===== config.mk =====
export PLATFORM = ihp-sg13g2
export DESIGN_NAME = pc_sequencer
export DESIGN_NICKNAME = d
export VERILOG_FILES = /design/src/rtl/pc_sequencer_pkg.sv /design/src/rtl/pc_sequencer_target_calc.sv /design/src/rtl/pc_sequencer.sv
export SDC_FILE = /design/constraint.sdc
export NUM_CORES = 1
export LEC_CHECK = 0
export ABC_CLOCK_PERIOD_IN_PS = 3400
export BUFFER_PORTS_ARGS = -buffer_cell sg13g2_buf_2
export CAP_MARGIN = 20
export CELL_PAD_IN_SITES_DETAIL_PLACEMENT = 1
export CELL_PAD_IN_SITES_GLOBAL_PLACEMENT = 2
export CORE_UTILIZATION = 39
export DETAILED_ROUTE_END_ITERATION = 7
export PLACE_DENSITY_LB_ADDON = 0.1
export SETUP_SLACK_MARGIN = 0.4
export SYNTH_ARGS = -nofsm -noshare
export SYNTH_HDL_FRONTEND = slang
export SYNTH_SLANG_ARGS = --single-unit

===== constraint.sdc =====
create_clock -name clk -period 3.4 [get_ports clk]
set_input_delay 0.34 -clock clk [delete_from_list [all_inputs] [get_ports clk]]
set_output_delay 0.34 -clock clk [all_outputs]
set_load 0.02 [all_outputs]

===== src/rtl/pc_sequencer_pkg.sv =====
// -----------------------------------------------------------------------------
// pc_sequencer_pkg
//
// Shared definitions for the next-PC sequencer:
//   - opcode / funct values of the control-flow instructions it recognises
//   - save/restore codes driven on the PC's sr port
//   - FSM state encoding and the instruction-class enum
//   - classify(): maps opcode/funct/rs onto an instruction class
// -----------------------------------------------------------------------------
package pc_sequencer_pkg;

    // Opcode and funct fields of the instructions that alter control flow
    localparam logic [5:0] OP_RTYPE = 6'd0;
    localparam logic [5:0] OP_J     = 6'd2;
    localparam logic [5:0] OP_JAL   = 6'd3;
    localparam logic [5:0] OP_BEQ   = 6'd4;
    localparam logic [5:0] OP_BNE   = 6'd5;
    localparam logic [5:0] FN_JR    = 6'd8;

    // Save/restore codes understood by the PC (code 2 is never used)
    localparam logic [1:0] SR_NONE    = 2'd0;
    localparam logic [1:0] SR_SAVE    = 2'd1;
    localparam logic [1:0] SR_RESTORE = 2'd3;

    // The encoding is visible on the state port, so the values are fixed
    typedef enum logic [1:0] {
        ST_FETCH  = 2'd0,
        ST_DECODE = 2'd1,
        ST_EXEC   = 2'd2,
        ST_UPDATE = 2'd3
    } state_e;

    typedef enum logic [2:0] {
        CL_SEQ = 3'd0,
        CL_BEQ = 3'd1,
        CL_BNE = 3'd2,
        CL_J   = 3'd3,
        CL_JAL = 3'd4,
        CL_JR  = 3'd5,
        CL_RET = 3'd6
    } instr_class_e;

    // Anything that is not a recognised control-flow instruction falls
    // through sequentially. A jr through the return-address register is a
    // return and gets its own class so UPDATE can restore the link.
    function automatic instr_class_e classify(
        input logic [5:0] op,
        input logic [5:0] fn,
        input logic [4:0] rs,
        input logic [4:0] ra
    );
        instr_class_e cls;
        cls = CL_SEQ;
        case (op)
            OP_BEQ:   cls = CL_BEQ;
            OP_BNE:   cls = CL_BNE;
            OP_J:     cls = CL_J;
            OP_JAL:   cls = CL_JAL;
            OP_RTYPE: begin
                if (fn == FN_JR) begin
                    cls = (rs == ra) ? CL_RET : CL_JR;
                end
            end
            default:  cls = CL_SEQ;
        endcase
        return cls;
    endfunction

endpackage


===== src/rtl/pc_sequencer_target_calc.sv =====
// -----------------------------------------------------------------------------
// pc_target_calc
//
// Purely combinational candidate next-address generator. All sums wrap
// modulo 2^32.
//
// Ports:
//   pc_in    in  32  current PC
//   imm      in  16  branch offset in words (signed)
//   target   in  26  jump target in words
//   seq_addr out 32  pc_in + 4
//   br_addr  out 32  pc_in + 4 + sign_ext(imm) * 4
//   jmp_addr out 32  {seq_addr[31:28], target, 2'b00}
// -----------------------------------------------------------------------------
module pc_target_calc (
    input  logic [31:0] pc_in,
    input  logic [15:0] imm,
    input  logic [25:0] target,
    output logic [31:0] seq_addr,
    output logic [31:0] br_addr,
    output logic [31:0] jmp_addr
);

    // Branch and jump targets are both relative to the sequential address:
    // branches add a word offset, jumps keep its top nibble as the region
    assign seq_addr = pc_in + 32'd4;
    assign br_addr  = seq_addr + {{14{imm[15]}}, imm, 2'b00};
    assign jmp_addr = {seq_addr[31:28], target, 2'b00};

endmodule


===== src/rtl/pc_sequencer.sv =====
// -----------------------------------------------------------------------------
// pc_sequencer
//
// Multi-cycle next-PC controller. Walks each instruction through
// FETCH -> DECODE -> EXEC -> UPDATE and drives the PC's en/sr/address
// interface. Every output is registered, so each strobe becomes visible the
// cycle after the state that decides it: ir_write shows in DECODE and the
// pc_en / pc_sr pulse shows in the FETCH cycle following UPDATE.
//
// Ports:
//   clk      in   1  system clock, rising edge
//   rst      in   1  asynchronous active-high reset
//   hold     in   1  freezes every register while high
//   instr    in  32  instruction word, valid from DECODE onward
//   pc_in    in  32  current PC value
//   rs_data  in  32  register-file rs read data, valid in EXEC
//   zero     in   1  ALU zero flag, valid in EXEC
//   pc_en    out  1  PC load enable pulse
//   pc_sr    out  2  0 none, 1 save pc_in+4 as link, 3 restore link
//   pc_next  out 32  address loaded by the PC when pc_en=1
//   ir_write out  1  instruction register load strobe
//   state    out  2  0 FETCH, 1 DECODE, 2 EXEC, 3 UPDATE
//   call_ovf out  1  sticky: jal issued while a link was already live
//   ret_unf  out  1  sticky: return issued with no live link
// -----------------------------------------------------------------------------
module pc_sequencer #(
    parameter int FETCH_WAIT = 1,
    parameter int RA_REG     = 31
) (
    input  logic        clk,
    input  logic        rst,
    input  logic        hold,
    input  logic [31:0] instr,
    input  logic [31:0] pc_in,
    input  logic [31:0] rs_data,
    input  logic        zero,
    output logic        pc_en,
    output logic [1:0]  pc_sr,
    output logic [31:0] pc_next,
    output logic        ir_write,
    output logic [1:0]  state,
    output logic        call_ovf,
    output logic        ret_unf
);

    import pc_sequencer_pkg::*;

    localparam int               CNT_W    = (FETCH_WAIT > 1) ? $clog2(FETCH_WAIT) : 1;
    localparam logic [CNT_W-1:0] CNT_LAST = CNT_W'(FETCH_WAIT - 1);
    localparam logic [4:0]       RA_SEL   = 5'(RA_REG);

    state_e       state_q,    state_d;
    logic [CNT_W-1:0] cnt_q,  cnt_d;
    logic         ir_write_q, ir_write_d;
    logic         pc_en_q,    pc_en_d;
    logic [1:0]   pc_sr_q,    pc_sr_d;
    logic [31:0]  pc_next_q,  pc_next_d;
    logic         depth_q,    depth_d;
    logic         call_ovf_q, call_ovf_d;
    logic         ret_unf_q,  ret_unf_d;
    instr_class_e class_q,    class_d;
    logic [15:0]  imm_q,      imm_d;
    logic [25:0]  target_q,   target_d;
    logic [31:0]  addr_q,     addr_d;

    logic [31:0]  seq_addr;
    logic [31:0]  br_addr;
    logic [31:0]  jmp_addr;

    // Candidate addresses are formed from the latched immediate/target and
    // the live pc_in, so they are only meaningful while in EXEC
    pc_target_calc u_target_calc (
        .pc_in    (pc_in),
        .imm      (imm_q),
        .target   (target_q),
        .seq_addr (seq_addr),
        .br_addr  (br_addr),
        .jmp_addr (jmp_addr)
    );

    // Next-state and next-output logic. Every register defaults to its
    // current value so that hold simply skips all updates, strobes
    // included. When not holding, the pulse outputs fall back to zero
    // unless the current state asks for them; pc_next keeps its last value.
    always_comb begin
        state_d    = state_q;
        cnt_d      = cnt_q;
        ir_write_d = ir_write_q;
        pc_en_d    = pc_en_q;
        pc_sr_d    = pc_sr_q;
        pc_next_d  = pc_next_q;
        depth_d    = depth_q;
        call_ovf_d = call_ovf_q;
        ret_unf_d  = ret_unf_q;
        class_d    = class_q;
        imm_d      = imm_q;
        target_d   = target_q;
        addr_d     = addr_q;

        if (!hold) begin
            ir_write_d = 1'b0;
            pc_en_d    = 1'b0;
            pc_sr_d    = SR_NONE;

            case (state_q)
                // Wait out the instruction memory latency, then strobe the IR
                ST_FETCH: begin
                    if (cnt_q == CNT_LAST) begin
                        cnt_d      = '0;
                        ir_write_d = 1'b1;
                        state_d    = ST_DECODE;
                    end else begin
                        cnt_d = cnt_q + CNT_W'(1);
                    end
                end

                // Only the class, immediate and target survive decode;
                // opcode, funct and rs are consumed by the classifier
                ST_DECODE: begin
                    class_d  = classify(instr[31:26], instr[5:0], instr[25:21], RA_SEL);
                    imm_d    = instr[15:0];
                    target_d = instr[25:0];
                    state_d  = ST_EXEC;
                end

                // Resolve the address now, while zero and rs_data are valid.
                // A return resolves to the sequential address, which is what
                // an underflowing return falls back to.
                ST_EXEC: begin
                    case (class_q)
                        CL_BEQ:       addr_d = zero ? br_addr : seq_addr;
                        CL_BNE:       addr_d = zero ? seq_addr : br_addr;
                        CL_J, CL_JAL: addr_d = jmp_addr;
                        CL_JR:        addr_d = rs_data;
                        default:      addr_d = seq_addr;
                    endcase
                    state_d = ST_EXEC == state_q ? ST_UPDATE : state_q;
                end

                // Issue the PC update. A call always saves and marks the link
                // live; a return with a live link restores it instead of
                // loading an address, and one without degrades to sequential.
                ST_UPDATE: begin
                    case (class_q)
                        CL_JAL: begin
                            pc_en_d   = 1'b1;
                            pc_sr_d   = SR_SAVE;
                            pc_next_d = addr_q;
                            if (depth_q) begin
                                call_ovf_d = 1'b1;
                            end
                            depth_d = 1'b1;
                        end
                        CL_RET: begin
                            if (depth_q) begin
                                pc_sr_d   = SR_RESTORE;
                                pc_next_d = '0;
                                depth_d   = 1'b0;
                            end else begin
                                pc_en_d   = 1'b1;
                                pc_next_d = addr_q;
                                ret_unf_d = 1'b1;
                            end
                        end
                        default: begin
                            pc_en_d   = 1'b1;
                            pc_next_d = addr_q;
                        end
                    endcase
                    state_d = ST_FETCH;
                end

                default: state_d = ST_FETCH;
            endcase
        end
    end

    // State and output registers. Reset is asynchronous so an instruction
    // in flight is abandoned at once and no update reaches the PC.
    always_ff @(posedge clk or posedge rst) begin
        if (rst) begin
            state_q    <= ST_FETCH;
            cnt_q      <= '0;
            ir_write_q <= 1'b0;
            pc_en_q    <= 1'b0;
            pc_sr_q    <= SR_NONE;
            pc_next_q  <= '0;
            depth_q    <= 1'b0;
            call_ovf_q <= 1'b0;
            ret_unf_q  <= 1'b0;
            class_q    <= CL_SEQ;
            imm_q      <= '0;
            target_q   <= '0;
            addr_q     <= '0;
        end else begin
            state_q    <= state_d;
            cnt_q      <= cnt_d;
            ir_write_q <= ir_write_d;
            pc_en_q    <= pc_en_d;
            pc_sr_q    <= pc_sr_d;
            pc_next_q  <= pc_next_d;
            depth_q    <= depth_d;
            call_ovf_q <= call_ovf_d;
            ret_unf_q  <= ret_unf_d;
            class_q    <= class_d;
            imm_q      <= imm_d;
            target_q   <= target_d;
            addr_q     <= addr_d;
        end
    end

    assign pc_en    = pc_en_q;
    assign pc_sr    = pc_sr_q;
    assign pc_next  = pc_next_q;
    assign ir_write = ir_write_q;
    assign state    = state_q;
    assign call_ovf = call_ovf_q;
    assign ret_unf  = ret_unf_q;

endmodule


# Word level (Yosys, flattened, before mapping)

Index checks and enable logic that the tools add are counted.

Bits in registers: 119
Input bits: 100
Logic and storage cells: 69

Add/sub/neg operators: 3
Equal/unequal tests: 18
Multiplexer cells: 21
Bitwise gates (word level): 2
Reductions and logical operators: 12

Operator list:

| kind                                           | count |
|---|---|
| 2-to-1 mux 32 bit                              | 4 |
| one-hot mux 32 bit (4 select lines)            | 1 |
| adder 32 x 3 -> 32 bit (second input constant) | 1 |
| adder 32 bit                                   | 1 |
| one-hot mux 3 bit (5 select lines)             | 1 |
| == test 6 x 2 -> 1 bit (second input constant) | 2 |
| == test 6 x 3 -> 1 bit (second input constant) | 2 |
| 2-to-1 mux 2 bit                               | 5 |
| == test 3 bit (second input constant)          | 3 |
| one-hot mux 2 bit (4 select lines)             | 1 |
| AND reduction 2 bit                            | 4 |
| AND reduction 4 bit                            | 2 |
| == test 3 x 2 -> 1 bit (second input constant) | 2 |
| == test 6 x 4 -> 1 bit (second input constant) | 1 |
| zero test 6 bit                                | 1 |
| 2-to-1 mux 1 bit                               | 6 |
| AND reduction 3 bit                            | 2 |
| == test 5 bit (second input constant)          | 1 |
| == test 2 bit (second input constant)          | 2 |
| != test 2 bit (second input constant)          | 2 |
| one-hot mux 2 bit (2 select lines)             | 1 |
| == test 3 x 1 -> 1 bit (second input constant) | 1 |
| 2-to-1 mux 3 bit                               | 1 |
| == test 2 x 1 -> 1 bit (second input constant) | 1 |
| other kinds (7)                                | 8 |

# Depth between registers and ports, before layout

Gate-level depths: netlist of run 1.

Depth in word-level cells: 4
Gate-level depth with buffers: 18
Mapped depth without buffers: 12

# Modules after synthesis

A second synthesis of run 1 with hierarchy kept.

Cells, all modules: 998
Area total of the unflattened synthesis: 14860.7 um^2

Modules (own cells, without submodules):

| module         | instances | cells an instance | area an instance (um^2) | sequential area each (um^2) |
|---|---|---|---|---|
| pc_sequencer   | 1         | 481               | 9454.2                  | 4996.9 |
| pc_target_calc | 1         | 517               | 5406.5                  | 0.0 |

# Worst setup path after synthesis of run 1

Ideal clock, no wire load.

Path kind: input-to-reg
From: input pc_in[4]
To: register addr_q[22]
Data arrival time: 2.342 ns
Required time: 3.275 ns
Path slack: 0.933 ns
Stages on the path: 16
Cell sequence: buf_8 -> nand4_1 -> buf_4 -> nor3_2 -> mux2_1 -> nor4_1 -> nand2b_1 -> nand4_1 -> nand4_1 -> a221oi_1 -> buf_4 -> buf_8 -> a22oi_1 -> o21ai_1 -> mux2_1 -> nor3_2

Word-level cells in the longest chain between the ends: 4
Elaborated cells on any way between the ends: 5
Those cells by class: add/sub: 2; mux: 3

RTL lines:

| item                                    | RTL line                                 | RTL |
|---|---|---|
| start, declared                         | pc_sequencer.sv:34                       | `input logic [31:0] pc_in,` |
| adder 32 x 3 -> 32 bit (*)              | pc_sequencer_target_calc.sv:26           | `assign seq_addr = pc_in + 32'd4;` |
| adder 32 bit                            | pc_sequencer_target_calc.sv:27           | `assign br_addr = seq_addr + {{14{imm[15]}}, imm, 2'b00};` |
| 2-to-1 mux 32 bit (on tied branches)    | pc_sequencer.sv:132, pc_sequencer.sv:131 |  |
| one-hot mux 32 bit (4 select lines) (*) | pc_sequencer.sv:130                      | `case (class_q)` |
| end signal, assigned                    | pc_sequencer.sv:208                      | `addr_q <= addr_d;` |
| end, declared                           | pc_sequencer.sv:64                       | `logic [31:0] addr_q, addr_d;` |

Mark *: on every way between the ends. The rest lies on a longest branch, timed or not.
A chain may end at the register's enable or synchronous reset.

# Worst setup path after layout of run 1

From: input pc_in[4]
To: register addr_q[27]

Same word-level chain as after synthesis.

==> impl_metrics.toml, run 1 <==
[worst_setup_path]
start_kind = "primary input"
cp_top_family = "simple AND/OR/NAND/NOR gates"
end_kind = "flip-flop"
arrival_ns = 3.02
crit_path_top_delay_cell = "nand4_1"
path_cells = "buf_2 > and4_1 > nand4_1 > nor2_2 > xnor2_1 > nor3_1 > o21ai_1 > nand4_1 > a221oi_1 > buf_8 > buf_1 > mux2_1 > o21ai_1 > o21ai_1 > o21ai_1"
worstPathRequired_ns = 3.56
cpPeakStageDelay_ns = 0.40
crit_type = "in2reg"
critical_path_buf_inv_count = 3
critical_path_peak_fanout = 8
crit_top_cell = "o21ai_1"

[timing]
maxSlewViolCount = 0
finalHoldViolations = 0
tightest_slew_ns = 0.686
finalSetupTns_ns = 0
drv_fanout = 1
clock_skew_ns = 0.00391
grt_setup_unrepaired = "false"
layout_worst_path_cycle_share_pct = 83.9
fmax_ghz = 0.351
layout_setup_ws_ns = 0.548
post-route-min-period_ns = 2.85
whs_ns = 0.200
setup_viol = 0
slew_headroom_pct = 72.7

[logic_synthesis]
syn_avg_cell_area_um2 = 14.1
synth_warnings = 1
yosysSeqAreaShare_pct = 38.0
synth_fp_nets = 1033
synth_cell_types = 32
syn-cell-area_mm2 = 0.0132
synth-seq-cells = 102
synth_ff_type = "dfrbpq_1"
netlist_instances = 933

[power_and_ir_drop]
ir_worst_vdd_uv = 3600
p_leak_nw = 1110
p_per_area_mw_per_mm2 = 384

[final_layout]
drive_gt1_share_pct = 15.0
fin_nets = 1185
n_fill_cell = 2392
final_cell_mix = "buf_2 (139), inv_1 (104), dfrbpq_1 (102)"
multi_input_area_mm2 = 0.00690
final_common_cell = "buf_2"
seq_area_mm2 = 0.00500
antennaDiodeCount = 0
areaGrowthSynthToFinish_pct = 14.7

[die]
chipHeight_um = 219
start_util_pct = 39.5
io_pins = 140
fp.dieW_um = 219
core_area_mm2 = 0.0333
num_rows = 48
taps = 0
design.die.area_mm2 = 0.0478

[placement]
post-place-ws_ns = 0.217
port_buffers = 139
dpl.hpwl_mm = 28.1
routabilityCongestion = 0.492

[cts]
clock_latency_ns = 0.30
clock_sinks = 102
clock-root-buffer = "buf_8"
clk_pin_slew_ns = 0.03
cts_setup_buffers = 0
ctsHoldBuffers = 0
htree_num_levels = 4
cts_buffers = 17
cts_tree = "done"
clockBufferDepth = 2

[grt]
grt_pass1_vias = 7510
grt-ovfl-total = 0
antenna_found_initial = 0
grt.total_usage_pct = 9.45
grt_pass1_wl_mm = 52.2
grt_max_degree = 17

[drt]
wire_per_inst_um = 31.2
postRouteAntennaNets = 0
drc = 0
vias = 6969
post_drt_via_cell_ratio = 6.38
first_pass_iters = 5
wirelength_mm = 34.1
drt-initial-drc-count = 337

[status]
outcome = "finished, violations left"
violations = "max-fanout violations"

[worst_hold_path]
hold_class = "in2reg"

[run]
drv_cap = 0
-- metal layers --
metal   GRT usage, %  up-vias  wire length [um]  share of wire, %
Metal5             0        -                 0                 0
Metal4         0.239        0               606               1.8
Metal3          15.9       91             16000                47
Metal2          22.4     3234             17500                51
Metal1             -     3644                 -                 -
-- where the power goes --
group | internal [W] | switching (W) | total, W
registers | 0.00240 | 0.000283 | 0.00269
clock network | 0.000713 | 0.000375 | 0.00109
logic | 0.000834 | 0.00118 | 0.00202
total | 0.00395 | 0.00184 | 0.00579
-- worst reg2reg max path: stages (launching register included) --
cell and delay [ns]:
dfrbpq_1 0.23, or2_1 0.15, a221oi_1 0.22, o21ai_1 0.11
a221oi_1 0.39, o21ai_1 0.14, and4_1 0.17, a221oi_1 0.23
a221oi_1 0.18, buf_8 0.13, buf_1 0.16, or3_1 0.19
a21oi_1 0.09, o21ai_1 0.08, a22oi_1 0.08
-- registers in the layout, indices dropped and copies added (netlist names) --
name	flops
addr_q	32
target_q	11
state	2
ir_write	1
pc_next	32
imm_q	15
ret_unf	1
depth_q	1
call_ovf	1
pc_en	1
class_q	3
pc_sr	2
-- synthesized netlist by cell type (5+ instances only) --
| library cell | count | area share (%) |
|---|---|---|
| nor2b_1 | 12 | 0.83 |
| nand4_1 | 15 | 1.2 |
| xnor2_1 | 52 | 5.7 |
| nor4_1 | 13 | 1.1 |
| nor3_1 | 24 | 1.7 |
| or2_1 | 10 | 0.69 |
| a21oi_1 | 74 | 5.1 |
| buf_4 | 5 | 0.55 |
| inv_1 | 94 | 3.9 |
| xor2_1 | 13 | 1.4 |
| o21ai_1 | 93 | 6.4 |
| nand2b_1 | 18 | 1.2 |
| mux2_1 | 33 | 4.6 |
| nand2_1 | 65 | 3.6 |
| dfrbpq_1 | 102 | 38 |
| a22oi_1 | 51 | 4.2 |
| buf_1 | 72 | 4.0 |
| and2_1 | 17 | 1.2 |
| a21o_1 | 12 | 1.2 |
| nand3_1 | 20 | 1.4 |
| a221oi_1 | 38 | 4.2 |
| or3_1 | 5 | 0.48 |
| and4_1 | 8 | 0.88 |
| nand3b_1 | 5 | 0.48 |
| and3_1 | 9 | 0.87 |
| buf_2 | 7 | 0.48 |
| nor2_1 | 52 | 2.9 |
-- logic make-up after synthesis --
group	count (synthesis)	share of synthesized area, %
multiplexers	33	4.55
XOR/XNOR	65	7.17
buffers and inverters	182	9.61
AO/OA/AOI/OAI	268	21.1
AND/OR/NAND/NOR	283	19.6
flip-flops	102	38.0
-- final timing paths --
path / startpoint / end / slack, ns / cells after the start
max: pc_in[4] / addr_q[27]$_DFFE_PP0P_ / 0.55 / 15
min: instr[11] / imm_q[11]$_DFFE_PP0P_ / 0.20 / 3
max in group asynchronous: rst / addr_q[27]$_DFFE_PP0P_ / 2.23 / 5
min reg2reg: ret_unf$_DFFE_PP0P_ / ret_unf$_DFFE_PP0P_ / 0.28 / 1
max reg2reg: imm_q[0]$_DFFE_PP0P_ / addr_q[31]$_DFFE_PP0P_ / 0.71 / 14
min in group asynchronous: rst / pc_next[6]$_DFFE_PP0P_ / 0.39 / 2
-- metrics by stage --
stage	instance area [um^2]	total power [W]	cells	util, %
finish	15100	0.00579	1093	45.3
global placement	14300	0.00470	1066	42.9
detailed placement	14300	0.00473	1066	42.9
floorplan	13200	0.00406	933	-
global route	15100	0.00614	1093	45.3
CTS	15100	0.00584	1093	45.3
-- cell type report --
class / instances / share of cell area (%)
clock buffer: 17 / 4.97
clock inverter: 10 / 0.361
inverter: 94 / 3.39
multi-input combinational: 649 / 45.7
sequential: 102 / 33.1
timing repair buffer: 221 / 12.4
-- timing repair --
action | 4_1_cts | 5_1_grt
endpoints found under the setup margin | 0 | 7
resized for setup | 0 | 1
hold endpoints to repair | 0 | 0
No activity file was read; power rests on OpenSTA's default activity.
==> run 2: changes to the inputs <==
Settings changed: ABC_CLOCK_PERIOD_IN_PS 3400 to 2900, CORE_UTILIZATION 39 to 36.
Clock period 3.4 ns to 2.9 ns, I/O delays scaled along.
==> run 2 against run 1 <==
Effect of this change:
- the run still ends with max-fanout violations unresolved
- first-iteration DRC count is 8.0% lower
- combinational power is 22% higher
- worst setup slack worse by 0.016 ns
- wire length is 5.4% higher
- highest routed layer unchanged
==> impl_metrics.toml, run 2 (same netlist as run 1, synthesis figures left out) <==
[worst_setup_path]
crit_path_top_delay_cell = "or4_1"
start_kind = "primary input"
crit_type = "in2reg"
path_cells = "buf_2 > buf_1 > nand2_1 > o21ai_1 > buf_1 > a21oi_1 > or4_1 > nand4_1 > nand4_1 > a221oi_1 > buf_4 > buf_1 > mux2_1 > and3_1 > o21ai_1 > a22oi_1"
arrival_ns = 2.53
cpPeakStageDelay_ns = 0.26
end_kind = "flip-flop"
critical_path_buf_inv_count = 5
worstPathRequired_ns = 3.07
crit_top_cell = "buf_1"
cp_top_family = "simple AND/OR/NAND/NOR gates"
critical_path_peak_fanout = 8

[timing]
post-route-min-period_ns = 2.37
layout_setup_ws_ns = 0.532
setup_viol = 0
slew_headroom_pct = 75.7
finalHoldViolations = 0
clock_skew_ns = 0.0146
maxSlewViolCount = 0
whs_ns = 0.149
tightest_slew_ns = 0.609
drv_fanout = 1
grt_setup_unrepaired = "false"
layout_worst_path_cycle_share_pct = 81.7
fmax_ghz = 0.422
finalSetupTns_ns = 0

[die]
fp.dieW_um = 226
num_rows = 50
io_pins = 140
chipHeight_um = 226
start_util_pct = 36.5
design.die.area_mm2 = 0.0512
core_area_mm2 = 0.0360
taps = 0

[drt]
drc = 0
wirelength_mm = 35.9
postRouteAntennaNets = 0
drt-initial-drc-count = 310
first_pass_iters = 4
post_drt_via_cell_ratio = 6.27
wire_per_inst_um = 31.4
vias = 7155

[cts]
cts_tree = "done"
htree_num_levels = 4
clock_sinks = 102
clock-root-buffer = "buf_8"
clk_pin_slew_ns = 0.03
ctsHoldBuffers = 0
clockBufferDepth = 2
clock_latency_ns = 0.31
cts_buffers = 17

[power_and_ir_drop]
p_per_area_mw_per_mm2 = 446
ir_worst_vdd_uv = 13000
p_leak_nw = 1260
power_w = 0.00692

[final_layout]
n_fill_cell = 2599
antennaDiodeCount = 0
final_cells = 1142
drive_gt1_share_pct = 16.5
final_cell_mix = "buf_2 (149), buf_1 (117), inv_1 (104)"
final_common_cell = "buf_2"
fin_nets = 1234
areaGrowthSynthToFinish_pct = 17.9

[grt]
grt_max_degree = 17
grt-ovfl-total = 0
antenna_found_initial = 0
grt_pass1_vias = 7589
grt.total_usage_pct = 9.17
grt_pass1_wl_mm = 53.7

[placement]
routabilityCongestion = 0.503
port_buffers = 139
post-place-ws_ns = 0.0737
placed_cells = 1085
dpl.hpwl_mm = 29.2

[worst_hold_path]
hold_class = "in2reg"

[status]
outcome = "finished, violations left"
violations = "max-fanout violations"

[run]
drv_cap = 0
-- run 2: cell count changes in the layout (fill, tap and decap cells not counted), moves of 2 or more --
cell,change
and4_2,+3
and4_1,-3
nor3_1,-2
buf_2,+10
nor3_2,+2
dfrbpq_1,-3
dfrbpq_2,+3
buf_1,+36
buf_4,+4
-- run 2: stage by stage --
step | area [um^2] | util, %
finish | 15500 | 43.1
CTS | 15200 | 42.3
floorplan | 13200 | -
detailed placement | 14400 | 40.0
global placement | 14400 | 40.0
global route | 15500 | 43.1
-- run 2: routing by layer --
| metal | GRT usage, % | routed length (um) |
|---|---|---|
| Metal2 | 21.7 | 18400 |
| Metal3 | 15.5 | 16900 |
| Metal4 | 0.0858 | 632 |
| Metal5 | 0 | 0 |
-- run 2: worst paths after layout --
check	startpoint	to	slack, ns	depth (start not counted)
min reg2reg	addr_q[0]$_DFFE_PP0P_	addr_q[0]$_DFFE_PP0P_	0.29	2
max reg2reg	imm_q[0]$_DFFE_PP0P_	addr_q[19]$_DFFE_PP0P_	0.56	16
min in group asynchronous	rst	addr_q[6]$_DFFE_PP0P_	0.33	2
max	pc_in[6]	addr_q[19]$_DFFE_PP0P_	0.53	16
min	instr[8]	imm_q[8]$_DFFE_PP0P_	0.15	3
max in group asynchronous	rst	target_q[15]$_DFFE_PP0P_	1.77	5
-- run 2: worst register-to-register path, stage delays in order, from the launching register on --
cell	delay, ns
dfrbpq_2	0.22
nor4_1	0.05
or4_1	0.24
nor3_1	0.10
a221oi_1	0.10
buf_2	0.11
buf_1	0.07
nand2b_2	0.12
nand4_1	0.06
nand4_1	0.17
a221oi_1	0.20
buf_4	0.16
buf_1	0.09
mux2_1	0.17
and3_1	0.09
o21ai_1	0.17
a22oi_1	0.08
-- run 2: area by class of cell --
class	count	area (um^2)	area share (%)
repair buffers	270	2260	14.6
clock inverters	10	54.4	0.351
flip-flops and latches	102	5000	32.2
inverters	94	512	3.30
clock buffers	17	749	4.83
multi-input cells	649	6940	44.7
-- run 2: repair_timing --
action | in CTS | in global routing
setup endpoints to repair | 5 | 14
resized for setup | 0 | 22
setup buffers | 2 | 28
pin swaps | 1 | 20
-- run 2: power by group --
part,switching [W],internal (W),total (W)
Clock,0.000449,0.000837,0.00129
Sequential,0.000341,0.00282,0.00316
Combinational,0.00143,0.00104,0.00247
==> run 3: changes to the inputs <==
Settings changed: ABC_CLOCK_PERIOD_IN_PS 2900 to 2100, CORE_UTILIZATION 36 to 33.
Clock period 2.9 ns to 2.1 ns, I/O delays scaled along.
==> run 3 against run 2 <==
Effect of this change:
- the run ends with max-fanout violations, negative setup slack unresolved
- sequential share of layout area is 2.4 points lower
- wire length up 4.2%
- sequential power grew 37%
- core utilization decreased by 0.27 points
- design area is 8.0% higher
- non-clock buffer count up 137
- sequential cell count unchanged
- via count rose by 7.3%
- critical path depth is 2 higher
- largest power group unchanged
==> impl_metrics.toml, run 3 (same netlist as run 1, synthesis figures left out) <==
[status]
outcome = "finished, violations left"
violations = "max-fanout violations, negative setup slack"

[timing]
tightest_slew_ns = 0.533
setup_viol = 19
slew_headroom_pct = 78.7
layout_setup_ws_ns = -0.275
finalHoldViolations = 0
layout_worst_path_cycle_share_pct = 113
drv_fanout = 1
clock_skew_ns = 0.0138
post-route-min-period_ns = 2.37
fmax_ghz = 0.421
grt_setup_unrepaired = "true"
maxSlewViolCount = 0
finalSetupTns_ns = -3.47

[placement]
port_buffers = 139
routabilityCongestion = 0.496
dpl.hpwl_mm = 30.9
post-place-ws_ns = -0.567
placed_cells = 1220

[die]
num_rows = 52
core_area_mm2 = 0.0392
taps = 0
start_util_pct = 33.6
design.die.area_mm2 = 0.0551
fp.dieW_um = 235
chipHeight_um = 235
io_pins = 140

[cts]
clk_pin_slew_ns = 0.03
clockBufferDepth = 2
clock_latency_ns = 0.31
clock_sinks = 102
clock-root-buffer = "buf_8"
cts_tree = "done"
cts_buffers = 17
htree_num_levels = 4

[final_layout]
areaGrowthSynthToFinish_pct = 27.4
final_common_cell = "buf_1"
fin_util_pct = 42.8
final_cells = 1279
final_cell_mix = "buf_1 (230), buf_2 (166), inv_1 (103)"
fin_nets = 1371
drive_gt1_share_pct = 18.3
antennaDiodeCount = 0

[worst_setup_path]
worstPathRequired_ns = 2.27
arrival_ns = 2.55
start_kind = "flip-flop"
end_kind = "flip-flop"
critical_path_peak_fanout = 6
crit_type = "reg2reg"

[power_and_ir_drop]
p_per_area_mw_per_mm2 = 591
ir_worst_vdd_uv = 12600
p_leak_nw = 1370

[drt]
post_drt_via_cell_ratio = 6.00
wirelength_mm = 37.4
drt-initial-drc-count = 367
postRouteAntennaNets = 0
first_pass_iters = 4
vias = 7679
wire_per_inst_um = 29.3
drc = 0

[run]
drv_cap = 0

[grt]
grt_pass1_wl_mm = 57.0
grt_pass1_vias = 8268
grt.total_usage_pct = 8.97
grt_max_degree = 17
grt-ovfl-total = 0
antenna_found_initial = 0

[worst_hold_path]
hold_class = "in2reg"
-- run 3: cell types whose count changed in the layout (fill, tap and decap cells not counted), sizes merged --
cell | previous run | this run
buf | 287 | 424
-- run 3: area by class of cell --
type	count	area [um^2]
Clock buffer	17	749
Clock inverter	10	54.4
Fill cell	2874	22400
Inverter	94	513
Multi-Input combinational cell	649	7070
Sequential cell	102	5000
Timing Repair Buffer	407	3380
-- run 3: critical path, cell delays in order (launching register included) --
cell      delay, ns
dfrbpq_2       0.19
buf_8          0.07
nor4_2         0.03
or4_1          0.23
o21ai_1        0.14
a221oi_1       0.10
buf_2          0.11
nand2b_2       0.13
buf_1          0.09
nand4_1        0.04
nand4_1        0.14
a221oi_1       0.20
buf_2          0.17
buf_8          0.11
buf_1          0.08
mux2_1         0.18
xnor2_1        0.09
nand2_1        0.08
a22oi_1        0.07
-- run 3: final timing paths --
check                                 startpoint                       end  slack (ns)  depth (start not counted)
max                         imm_q[0]$_DFFE_PP0P_    addr_q[29]$_DFFE_PP0P_       -0.27                         18
min                                    instr[14]     imm_q[14]$_DFFE_PP0P_        0.07                          3
max reg2reg                 imm_q[0]$_DFFE_PP0P_    addr_q[29]$_DFFE_PP0P_       -0.27                         18
min reg2reg                addr_q[2]$_DFFE_PP0P_     addr_q[2]$_DFFE_PP0P_        0.29                          2
max in group asynchronous                    rst  target_q[15]$_DFFE_PP0P_        1.30                          5
min in group asynchronous                    rst    pc_next[7]$_DFFE_PP0P_        0.20                          2
-- run 3: where the power goes --
group	switching (W)	total [W]	internal [W]
combinational	0.00213	0.00382	0.00168
clock	0.000624	0.00178	0.00116
sequential	0.000425	0.00432	0.00389
total	0.00318	0.00991	0.00673
-- run 3: what timing repair did --
item	CTS	global route
pin swaps	32	24
hold buffers	0	0
setup endpoints to repair	23	24
gates resized for setup	14	27
setup buffers	21	11
-- run 3: stage by stage --
stage / power (W) / hold slack, ns / cell area [um^2]
6_report: 0.00991 / 0.0714 / 16800
5_1_grt: 0.0105 / 0.0435 / 16800
4_1_cts: 0.00986 / 0.0451 / 16600
3_5_place_dp: 0.00794 / 0.279 / 15500
3_3_place_gp: 0.00790 / 0.274 / 15500
2_1_floorplan: 0.00658 / 0.263 / 13300
-- run 3: metal layers --
| layer | track usage (%) | wire length, um | vias to the layer above |
|---|---|---|---|
| Metal1 | - | - | 4020 |
| Metal4 | 0.316 | 787 | 0 |
| Metal5 | 0 | 0 | - |
| Metal2 | 20.8 | 18900 | 3573 |
| Metal3 | 15.3 | 17700 | 86 |
